$ cat src/rtl/display_arbiter.sv
// Round-robin owner of the shared 4-digit display, with a minimum time slice per owner.
// Optional DISPLAY_ARB_BLANK_IDLE_EN: when defined, bcd_out is cleared on release and reads 0 while idle.
//
// state | meaning
// IDLE  | no grant; the next request wins, searching from the pointer plus one
// HOLD  | one requester owns the display; bcd_out tracks its live data word
module display_arbiter #(
  parameter int NUM_REQ     = 4,
  parameter int HOLD_CYCLES = 100000000,
  parameter int DATA_W      = 16
) (
  input  logic                          clk,
  input  logic                          rst_n,
  input  logic [NUM_REQ-1:0]            req,
  input  logic [NUM_REQ*DATA_W-1:0]     req_data,
  output logic [NUM_REQ-1:0]            grant,
  output logic [$clog2(NUM_REQ)-1:0]    owner,
  output logic                          busy,
  output logic [DATA_W-1:0]             bcd_out
);

  localparam int OW = $clog2(NUM_REQ);
  localparam int CW = $clog2(HOLD_CYCLES);
  localparam logic [CW-1:0] CNT_MAX = CW'(HOLD_CYCLES - 1);

  typedef enum logic {IDLE, HOLD} state_t;

  state_t               state_q, state_d;
  logic [NUM_REQ-1:0]   grant_q, grant_d;
  logic [OW-1:0]        owner_q, owner_d;
  logic [OW-1:0]        ptr_q, ptr_d;
  logic [CW-1:0]        cnt_q, cnt_d;
  logic                 busy_q, busy_d;
  logic [DATA_W-1:0]    bcd_q, bcd_d;

  logic [DATA_W-1:0]    words [NUM_REQ];
  logic [OW-1:0]        win;
  logic [NUM_REQ-1:0]   others;

  // First set bit strictly after p, wrapping; p itself is reached last.
  function automatic logic [OW-1:0] rr_pick(input logic [NUM_REQ-1:0] r,
                                            input logic [OW-1:0] p);
    logic [OW-1:0] w;
    int idx;
    w = p;
    for (int i = NUM_REQ; i >= 1; i--) begin
      idx = (int'(p) + i) % NUM_REQ;
      if (r[OW'(idx)]) w = OW'(idx);
    end
    return w;
  endfunction

  always_comb begin
    for (int i = 0; i < NUM_REQ; i++) words[i] = req_data[i*DATA_W +: DATA_W];
  end

  assign win    = rr_pick(req, ptr_q);
  assign others = req & ~grant_q;

  always_comb begin
    state_d = state_q;
    grant_d = grant_q;
    owner_d = owner_q;
    ptr_d   = ptr_q;
    cnt_d   = cnt_q;
    busy_d  = busy_q;
    bcd_d   = bcd_q;
    case (state_q)
      IDLE: begin
        if (|req) begin
          state_d      = HOLD;
          grant_d      = '0;
          grant_d[win] = 1'b1;
          owner_d      = win;
          ptr_d        = win;
          busy_d       = 1'b1;
          cnt_d        = '0;
          bcd_d        = words[win];
        end
      end
      HOLD: begin
        // Release takes priority over an expired slice.
        if (!req[owner_q]) begin
          state_d = IDLE;
          grant_d = '0;
          busy_d  = 1'b0;
          cnt_d   = '0;
`ifdef DISPLAY_ARB_BLANK_IDLE_EN
          bcd_d   = '0;
`else
          bcd_d   = bcd_q;
`endif
        end else if (cnt_q == CNT_MAX && |others) begin
          grant_d      = '0;
          grant_d[win] = 1'b1;
          owner_d      = win;
          ptr_d        = win;
          cnt_d        = '0;
          bcd_d        = words[win];
        end else begin
          bcd_d = words[owner_q];
          if (cnt_q != CNT_MAX) cnt_d = cnt_q + 1'b1;
        end
      end
      default: state_d = IDLE;
    endcase
  end

  always_ff @(posedge clk or negedge rst_n) begin
    if (!rst_n) begin
      state_q <= IDLE;
      grant_q <= '0;
      owner_q <= '0;
      ptr_q   <= OW'(NUM_REQ - 1);
      cnt_q   <= '0;
      busy_q  <= 1'b0;
      bcd_q   <= '0;
    end else begin
      state_q <= state_d;
      grant_q <= grant_d;
      owner_q <= owner_d;
      ptr_q   <= ptr_d;
      cnt_q   <= cnt_d;
      busy_q  <= busy_d;
      bcd_q   <= bcd_d;
    end
  end

  assign grant   = grant_q;
  assign owner   = owner_q;
  assign busy    = busy_q;
  assign bcd_out = bcd_q;

endmodule

$ cat config.mk
export PLATFORM = ihp-sg13g2
export DESIGN_NAME = display_arbiter
export DESIGN_NICKNAME = d
export VERILOG_FILES = /design/src/rtl/display_arbiter.sv
export SDC_FILE = /design/constraint.sdc
export NUM_CORES = 1
export LEC_CHECK = 0
export ABC_AREA = 1
export BUFFER_PORTS_ARGS = -buffer_cell sg13g2_buf_4
export CAP_MARGIN = 15
export CORE_MARGIN = 22
export CORE_UTILIZATION = 40
export CTS_BUF_LIST = sg13g2_buf_4 sg13g2_buf_8
export CTS_CLUSTER_SIZE = 8
export DETAILED_ROUTE_END_ITERATION = 16
export GPL_TIMING_DRIVEN = 0
export PLACE_DENSITY = 0.7
export SLEW_MARGIN = 10
export SYNTH_ARGS = -nofsm -noshare
export SYNTH_HDL_FRONTEND = slang
export SYNTH_SLANG_ARGS = --single-unit
$ cat constraint.sdc
create_clock -name clk -period 1.75 [get_ports clk]
set_input_delay 0.0875 -clock clk [delete_from_list [all_inputs] [get_ports clk]]
set_output_delay 0.0875 -clock clk [all_outputs]
set_load 0.02 [all_outputs]
==> results of run 1 <==
path summary, 6_finish.rpt:
check / from / cells past startpoint / to / slack (ns)
worst max-delay path: ptr_q[0]$_DFFE_PN1P_ / 14 / bcd_out[6]$_DFFE_PN0P_ / 0.11
worst min-delay path: req_data[53] / 5 / bcd_out[5]$_DFFE_PN0P_ / 0.13
worst max register to register: ptr_q[0]$_DFFE_PN1P_ / 14 / bcd_out[6]$_DFFE_PN0P_ / 0.11
worst min register to register: cnt_q[23]$_DFFE_PN0P_ / 2 / cnt_q[23]$_DFFE_PN0P_ / 0.29
max in group asynchronous: rst_n / 4 / bcd_out[1]$_DFFE_PN0P_ / 0.95
min in group asynchronous: rst_n / 3 / cnt_q[26]$_DFFE_PN0P_ / 0.33
flip-flops by register name (all words and copies together) (netlist names):
name	cells
grant	4
owner	2
cnt_q	27
bcd_out	16
busy	1
state_q	1
ptr_q	2
cell type report:
cell class                 instances  area, µm²  area share [%]
clock inverter                     3       16.3           0.179
clock buffer                       9        131            1.43
buffer                            34        421            4.62
sequential                        53       2600            28.5
timing repair buffer             138       1810            19.8
multi-input combinational        434       3860            42.3
inverter                          48        290            3.18
repair_timing:
item | CTS | global route
pin swaps | 2 | 3
endpoints found under the setup margin | 47 | 39
setup buffers | 2 | 1
resized for setup | 17 | 29
cloned | 0 | 0
per-layer routing:
layer	vias up	share of wire [%]
Metal5	-	0.24
Metal4	11	8.2
Metal3	272	44
Metal2	2051	47
Metal1	2252	-
cells in the final DEF, fill, tap and decap left out, types with 2 or more instances in the layout:
cell and n:
buf_1 39, a21oi_1 63, and2_1 2, nand2b_1 31, buf_4 123, nor3_1 21, o21ai_1 34, nand3_1 88
nor2_2 7, buf_8 8, buf_2 11, inv_2 6, nand2_2 13, dfrbpq_1 52, nand4_1 5, inv_1 43
nor2b_2 3, a22oi_1 16, nor2_1 46, nand2_1 84, nor2b_1 9, nor3_2 5
kinds of logic (layout without fill, tap and decap cells):
family                    Yosys count  after routing
and+or+nand+nor                   318            318
buffers and inverters              82            232
DFF                                53             53
xor gates and xnor gates            1              1
AOI/OAI and AO/OA                 115            115
through the flow:
stage	hold WS [ns]	TNS, ns	std cells
final	0.134	0	719
after global routing	0.126	-0.0301	719
after floorplan	0.185	0	569
after detailed placement	0.285	-7.61	704
after CTS	0.121	0	718
after global placement	0.275	0	661
power by group through the flow:
stage | combinational [mW] | sequential, mW | clock [mW]
finish | 4.40 | 2.23 | 0.474
global route | 4.76 | 2.25 | 0.527
CTS | 4.14 | 2.23 | 0.486
detailed placement | 4.05 | 2.26 | 0
global placement | 3.68 | 2.25 | 0
floorplan | 2.45 | 2.36 | 0
critical path: cells and delay by family (launching register included):
kind                   cells  cell delay (ns)
buffers and inverters      6             0.61
AO/OA/AOI/OAI              1             0.07
XOR/XNOR                   1             0.12
AND/OR/NAND/NOR            6             0.51
flip-flops                 1             0.20
==> impl_metrics.py, run 1 <==
metrics = {
    "logic_synthesis": {
        "synth_area_um2": 7120,
        "synth_compound_area_share_pct": 15.2,
        "synth_seq_area_share_pct": 36.5,
        "netlist_top_cells_area": "dfrbpq_1 36%, nand3_1 11%, nand2_1 9.0%",
        "synthTopCellsByCount": "88 x nand2_1, 88 x nand3_1, 63 x a21oi_1",
        "yosys.area.top_type": "dfrbpq_1",
        "synth-simple-area-share_pct": 38.3,
        "synthFlopType": "dfrbpq_1",
        "synth_comb_area_leader": "simple AND/OR/NAND/NOR gates",
        "synth_nets": 639,
        "yosysTopAreaCellShare_pct": 36.5,
        "synthCells": 569,
        "syn_area_per_cell_um2": 12.5,
        "synth_xor_area_share_pct": 0.204,
        "muxShareOfSynthArea_pct": 0,
        "yosysWarnings": 1,
        "synthDistinctLibCells": 31,
        "synth-seq-cells": 53,
    },
    "power": {
        "switching_share_pct": 41.3,
        "power_density_nw_per_um2": 779,
        "p_seq_share_pct": 31.4,
        "p_leak_nw": 588,
        "internal_power_mw": 4.17,
        "p_clk_share_pct": 6.7,
        "p_comb_share_pct": 61.9,
        "p_total_mw": 7.11,
        "p_sw_mw": 2.94,
        "peakVddDrop_mv": 13.6,
    },
    "sta": {
        "maxSlewViolCount": 0,
        "tightest_slew_ns": 0.279,
        "setup_viol": 0,
        "rsz0062_at_grt": "true",
        "setup_ws_ns": 0.108,
        "drv_fanout": 0,
        "max_slew_margin_pct": 88.9,
        "hold_viol": 0,
        "min_period_over_period_pct": 93.8,
        "period_minus_slack_ns": 1.64,
        "clock_skew_ns": 0.00778,
        "max_freq_mhz": 609,
    },
    "global_route": {
        "grt_max_degree": 9,
        "gr-max-usage-layer": "Metal2",
        "grt_pass1_wl_um": 30400,
        "antenna_found_initial": 0,
        "grt.total_usage_pct": 8.58,
        "overflow": 0,
        "grtUsagemetal2_pct": 20.7,
        "use_metal3_pct": 13.4,
        "use_metal4_pct": 1.14,
        "first_global_vias": 4474,
    },
    "die": {
        "row_count": 35,
        "n_tap_cell": 0,
        "dieArea_um2": 31500,
        "die_h_um": 177,
        "fp.dieW_um": 177,
        "core-area_um2": 17600,
        "io_pins": 93,
        "floorplan.initialDensity_pct": 40.5,
    },
    "clocking": {
        "clock_latency_ns": 0.24,
        "cts_made_buffers": 9,
        "clk_path_buf_depth": 2,
        "cts_sinks": 53,
        "clkTransAtPathRegs_ns": 0.05,
        "ctsHoldBuffers": 0,
        "cts-root-buf": "buf_4",
        "cts_tree": "built",
        "h-tree-depth": 3,
    },
    "worst_setup_path": {
        "crit_slowest_cell": "dfrbpq_1",
        "cp_max_fo": 8,
        "path_common_cell": "nand3_1",
        "worstPathArrival_ns": 1.76,
        "slowest_delay_ns": 0.20,
        "worstPathRequired_ns": 1.87,
        "crit_chain": "buf_8, buf_4, xor2_1, nor2b_1, nor2_1, nand3_1, buf_2, buf_8, buf_4, buf_4, nand3_1, nand3_1, nand3_1, a21oi_1",
        "worstSetupPathType": "reg2reg",
        "end_kind": "flip-flop",
        "start_kind": "flip-flop",
    },
    "routing": {
        "drtIter0Drc": 248,
        "drc_errors": 0,
        "wl_metal4_um": 1660,
        "drtPass1Iterations": 4,
        "dr_total_vias": 4586,
        "routedWlPerCell_um": 28.1,
        "wl_metal2_um": 9580,
        "wl_metal3_um": 8930,
        "wirelength_um": 20200,
        "ant_nets": 0,
        "avgViaCountPerCell": 6.38,
    },
    "job": {
        "cap_violations": 0,
    },
    "place": {
        "dp_hpwl_um": 16500,
        "port_buffers": 92,
        "place_congestion": 0.584,
        "dp_slack_ns": -0.278,
        "placed_area_um2": 8770,
    },
    "finish": {
        "fillers": 1022,
        "antennaDiodeCount": 0,
        "nNetsFinal": 788,
        "area_growth_pct": 28.1,
        "final_layout_size_suffix_gt1_share_pct": 25.5,
        "fin_util_pct": 51.9,
        "postLayoutCellArea_um2": 9120,
    },
    "status": {
        "status": "complete, no violations",
    },
    "worst_hold_path": {
        "min_path_type": "in2reg",
    },
}
(Power assumes the default switching activity.)
==> inputs of run 2 (changes only) <==
- BUFFER_PORTS_ARGS: -buffer_cell sg13g2_buf_4 -> -buffer_cell sg13g2_buf_2
- CORE_UTILIZATION: 40 -> 55
- PLACE_DENSITY: 0.7 -> 0.9
==> impl_metrics.py, run 2 (synthesis gave the netlist of run 1 again) <==
metrics = {
    "status": {
        "status": "complete, no violations",
    },
    "finish": {
        "final_common_cell": "buf_2",
        "final_cell_mix": "102 x buf_2, 88 x nand3_1, 86 x nand2_1",
        "largest_reg_flops": 27,
        "postLayoutCellArea_um2": 8670,
        "area_growth_pct": 21.7,
        "top_register": "cnt_q",
        "register_area_um2": 2600,
        "nNetsFinal": 790,
        "multi_input_area_um2": 3860,
        "fillers": 609,
        "antennaDiodeCount": 0,
        "final_cells": 721,
        "final_layout_size_suffix_gt1_share_pct": 25.8,
    },
    "routing": {
        "drtIter0Drc": 549,
        "ant_nets": 0,
        "dr_total_vias": 4813,
        "wirelength_um": 20300,
        "avgViaCountPerCell": 6.68,
        "wl_metal3_um": 8700,
        "wl_metal4_um": 2680,
        "drc_errors": 0,
        "wl_metal2_um": 8870,
        "drtPass1Iterations": 5,
        "routedWlPerCell_um": 28.2,
    },
    "worst_setup_path": {
        "end_kind": "flip-flop",
        "worstPathRequired_ns": 1.86,
        "start_kind": "flip-flop",
        "worstSetupPathType": "reg2reg",
        "worstPathArrival_ns": 1.81,
        "cp_max_fo": 8,
        "r2r_slack_ns": 0.05,
    },
    "power": {
        "p_total_mw": 7.19,
        "p_sw_mw": 3.05,
        "switching_share_pct": 42.3,
        "internal_power_mw": 4.15,
        "p_seq_share_pct": 30.9,
        "p_leak_nw": 290,
        "p_comb_share_pct": 62.5,
        "power_density_nw_per_um2": 830,
        "peakVddDrop_mv": 13.5,
        "p_clk_share_pct": 6.5,
    },
    "global_route": {
        "grt.total_usage_pct": 10.9,
        "grt_pass1_wl_um": 30500,
        "antenna_found_initial": 0,
        "grt_max_degree": 9,
        "first_global_vias": 4699,
        "overflow": 0,
    },
    "die": {
        "fp.dieW_um": 158,
        "floorplan.initialDensity_pct": 57.3,
        "dieArea_um2": 24900,
        "io_pins": 93,
        "row_count": 29,
        "die_h_um": 158,
        "n_tap_cell": 0,
        "core-area_um2": 12400,
    },
    "place": {
        "placed_area_um2": 8270,
        "dp_hpwl_um": 16100,
        "dp_cells": 704,
        "port_buffers": 92,
        "dp_slack_ns": -0.290,
        "place_congestion": 0.592,
    },
    "sta": {
        "tightest_slew_ns": 0.278,
        "maxSlewViolCount": 0,
        "drv_fanout": 0,
        "setup_ws_ns": 0.0530,
        "max_slew_margin_pct": 88.9,
        "clock_skew_ns": 0.00956,
        "max_freq_mhz": 589,
        "hold_viol": 0,
        "holdWs_ns": 0.133,
        "setup_viol": 0,
        "rsz0062_at_grt": "true",
        "min_period_over_period_pct": 97.0,
        "period_minus_slack_ns": 1.70,
    },
    "clocking": {
        "cts_tree": "built",
        "cts_sinks": 53,
        "h-tree-depth": 3,
        "clock_latency_ns": 0.24,
        "cts-root-buf": "buf_4",
        "clkTransAtPathRegs_ns": 0.06,
        "cts_made_buffers": 9,
        "ctsHoldBuffers": 0,
        "clk_path_buf_depth": 2,
    },
    "worst_hold_path": {
        "min_path_type": "in2reg",
    },
    "job": {
        "cap_violations": 0,
    },
}
-- run 2: changes by cell type in the layout (fill, tap and decap cells not counted), sizes merged --
cell / previous run / this run
buf: 181 / 183
-- run 2: what timing repair did --
action                                 CTS  global route
setup endpoints to repair               47            43
resized for setup                       21            32
setup buffers                            2             3
pin swaps                                2             7
endpoints found under the hold margin    0             0
-- run 2: path summary, 6_finish.rpt --
check,start,end,cells past startpoint
max,ptr_q[0]$_DFFE_PN1P_,bcd_out[0]$_DFFE_PN0P_,15
max reg2reg,ptr_q[0]$_DFFE_PN1P_,bcd_out[0]$_DFFE_PN0P_,15
min reg2reg,cnt_q[23]$_DFFE_PN0P_,cnt_q[23]$_DFFE_PN0P_,2
max in group asynchronous,rst_n,cnt_q[22]$_DFFE_PN0P_,4
min in group asynchronous,rst_n,grant[2]$_DFFE_PN0P_,2
min,req_data[53],bcd_out[5]$_DFFE_PN0P_,5
-- run 2: through the flow --
stage | TNS [ns] | utilization, %
after floorplan | 0 | -
after global placement | 0 | 64.1
after detailed placement | -7.88 | 66.6
after CTS | -0.000927 | 68.4
after global routing | -0.330 | 69.8
final | 0 | 69.8
-- run 2: layout make-up --
class | count | area share [%]
Multi-Input combinational cell | 434 | 44.5
Sequential cell | 53 | 30.0
Timing Repair Buffer | 140 | 15.5
Buffer | 34 | 4.96
Inverter | 48 | 3.35
Clock buffer | 9 | 1.51
Clock inverter | 3 | 0.188
-- run 2: worst max-delay path, cell delays in order (launching register included) --
cell and delay [ns]:
dfrbpq_2 0.19, buf_8 0.07, buf_4 0.10, xor2_1 0.15, nor2_2 0.08, nor2_2 0.08, nand2_1 0.06, nand2_1 0.06
buf_4 0.11, buf_8 0.09, buf_4 0.10, buf_4 0.11, nand3_1 0.08, nand3_1 0.06, nand3_1 0.12, a21oi_1 0.11
-- run 2: power groups by stage --
stage | clock (mW) | combinational (mW) | sequential [mW]
after global placement | 0 | 3.48 | 2.24
after global routing | 0.514 | 4.81 | 2.25
after CTS | 0.480 | 4.05 | 2.22
final | 0.469 | 4.50 | 2.23
after detailed placement | 0 | 3.93 | 2.25
after floorplan | 0 | 2.45 | 2.36
-- run 2: routing by layer --
layer   track usage [%]  vias up  share of wire [%]
Metal4             2.11       13                 13
Metal5                0        -               0.24
Metal3             16.7      410                 43
Metal1                -     2253                  -
Metal2             26.3     2137                 44
==> inputs of run 3 (changes only) <==
- CORE_UTILIZATION: 55 -> 30
- PLACE_DENSITY: 0.9 -> 0.59
- clock period: 1.75 -> 1.4 ns (I/O delays scaled with it)
==> impl_metrics.py, run 3 (synthesis gave the netlist of run 1 again) <==
metrics = {
    "clocking": {
        "clock_latency_ns": 0.18,
        "ctsHoldBuffers": 0,
        "cts_tree": "built",
        "cts_sinks": 53,
        "cts_made_buffers": 9,
        "h-tree-depth": 3,
        "cts-root-buf": "buf_8",
        "clk_path_buf_depth": 2,
        "clkTransAtPathRegs_ns": 0.04,
    },
    "sta": {
        "drv_fanout": 0,
        "hold_viol": 0,
        "setup_ws_ns": -0.104,
        "maxSlewViolCount": 0,
        "period_minus_slack_ns": 1.50,
        "setup_tns_ns": -0.707,
        "clock_skew_ns": 0.00685,
        "max_slew_margin_pct": 88.3,
        "max_freq_mhz": 665,
        "min_period_over_period_pct": 107,
        "rsz0062_at_grt": "true",
        "tightest_slew_ns": 0.292,
        "setup_viol": 19,
    },
    "finish": {
        "largest_reg_flops": 27,
        "antennaDiodeCount": 0,
        "top_register": "cnt_q",
        "final_common_cell": "buf_2",
        "nNetsFinal": 854,
        "final_layout_size_suffix_gt1_share_pct": 37.5,
        "area_growth_pct": 44.7,
        "final_cell_mix": "102 x buf_2, 89 x buf_1, 88 x nand3_1",
    },
    "global_route": {
        "gr-max-usage-layer": "Metal2",
        "antenna_found_initial": 0,
        "use_metal3_pct": 12.3,
        "grtUsagemetal2_pct": 18.6,
        "first_global_vias": 4889,
        "grt.total_usage_pct": 7.73,
        "grt_pass1_wl_um": 34400,
        "use_metal4_pct": 0.807,
        "overflow": 0,
        "grt_max_degree": 9,
    },
    "worst_setup_path": {
        "start_kind": "flip-flop",
        "worstPathRequired_ns": 1.45,
        "end_kind": "flip-flop",
        "worstPathArrival_ns": 1.55,
        "r2r-end": "bcd_out[11]$_DFFE_PN0P_",
        "reg2reg_depth": 13,
        "cp_max_fo": 8,
        "r2r_slack_ns": -0.10,
        "rr_startpoint": "ptr_q[0]$_DFFE_PN1P_",
        "worstSetupPathType": "reg2reg",
    },
    "routing": {
        "ant_nets": 0,
        "routedWlPerCell_um": 30.0,
        "drtPass1Iterations": 5,
        "drtIter0Drc": 328,
        "wirelength_um": 23500,
        "avgViaCountPerCell": 6.30,
        "dr_total_vias": 4949,
        "drc_errors": 0,
    },
    "status": {
        "status": "finished, violations left",
        "violations": "negative setup slack",
    },
    "die": {
        "io_pins": 93,
        "row_count": 40,
        "fp.dieW_um": 198,
        "n_tap_cell": 0,
        "floorplan.initialDensity_pct": 30.7,
        "core-area_um2": 23200,
        "die_h_um": 198,
        "dieArea_um2": 39200,
    },
    "place": {
        "port_buffers": 92,
        "place_congestion": 0.592,
        "dp_hpwl_um": 17800,
    },
    "worst_hold_path": {
        "whs_endpoint": "bcd_out[3]$_DFFE_PN0P_",
        "min-delay-start": "req_data[51]",
        "hold_depth": 5,
        "min_path_type": "in2reg",
    },
    "power": {
        "p_leak_nw": 881,
        "peakVddDrop_mv": 19.3,
        "power_density_nw_per_um2": 1070,
        "p_total_mw": 11.1,
    },
    "job": {
        "cap_violations": 0,
    },
}
## run 3: cell count changes in the layout (fill, tap and decap cells not counted), sizes merged
cell / previous run / this run
buf: 183 / 247
## run 3: per-layer routing
metal,share of wire (%),wire length (µm)
Metal3,44,10200
Metal2,48,11300
Metal4,7.9,1860
Metal5,0.32,75
## run 3: how the worst max path moves through the flow
stage | start | to | depth (start not counted)
CTS | cnt_q[13]$_DFFE_PN0P_ | bcd_out[5]$_DFFE_PN0P_ | 13
global placement | cnt_q[13]$_DFFE_PN0P_ | bcd_out[15]$_DFFE_PN0P_ | 11
finish | ptr_q[0]$_DFFE_PN1P_ | bcd_out[11]$_DFFE_PN0P_ | 13
detailed placement | owner[1]$_DFFE_PN0P_ | cnt_q[19]$_DFFE_PN0P_ | 15
global route | ptr_q[0]$_DFFE_PN1P_ | bcd_out[11]$_DFFE_PN0P_ | 14
floorplan | owner[1]$_DFFE_PN0P_ | cnt_q[18]$_DFFE_PN0P_ | 14
## run 3: where the power goes
part,internal [mW],switching [mW]
clock network,0.481,0.406
logic,3.64,3.71
registers,2.66,0.179
## run 3: repair_timing
action | 4_1_cts | 5_1_grt
pin swaps | 59 | 67
endpoints found under the hold margin | 0 | 0
setup endpoints to repair | 53 | 52
setup buffers | 41 | 37
gates resized for setup | 129 | 100
## run 3: area by class of cell
| type | count | area (µm²) |
|---|---|---|
| timing repair buffer | 208 | 2440 |
| buffer | 30 | 479 |
| multi-input combinational | 434 | 4160 |
| inverter | 48 | 357 |
| clock buffer | 9 | 212 |
| sequential | 53 | 2640 |
| fill | 1431 | 12900 |
| clock inverter | 3 | 16.3 |
## run 3: metrics by stage
stage               worst slack [ns]  utilization, %  hold WS, ns  std cells  cell area [µm²]
CTS                          -0.0442            41.2        0.172        753             9560
floorplan                      0.132               -        0.167        569             7120
detailed placement            -0.754            35.6        0.287        704             8270
finish                        -0.104            44.4        0.190        785            10300
global route                  -0.173            44.4        0.189        785            10300
global placement              -0.256            34.3        0.281        661             7960
## run 3: critical path, stage by stage, from the launching register on
cell and delay (ns):
dfrbpq_2 0.20, buf_8 0.08, xor2_1 0.14, nor2b_2 0.15, nor2_2 0.05, nand3_1 0.07
buf_2 0.11, buf_8 0.09, buf_16 0.07, buf_16 0.07, nand3_1 0.09, nand3_1 0.06
nand3_1 0.10, a21oi_1 0.10
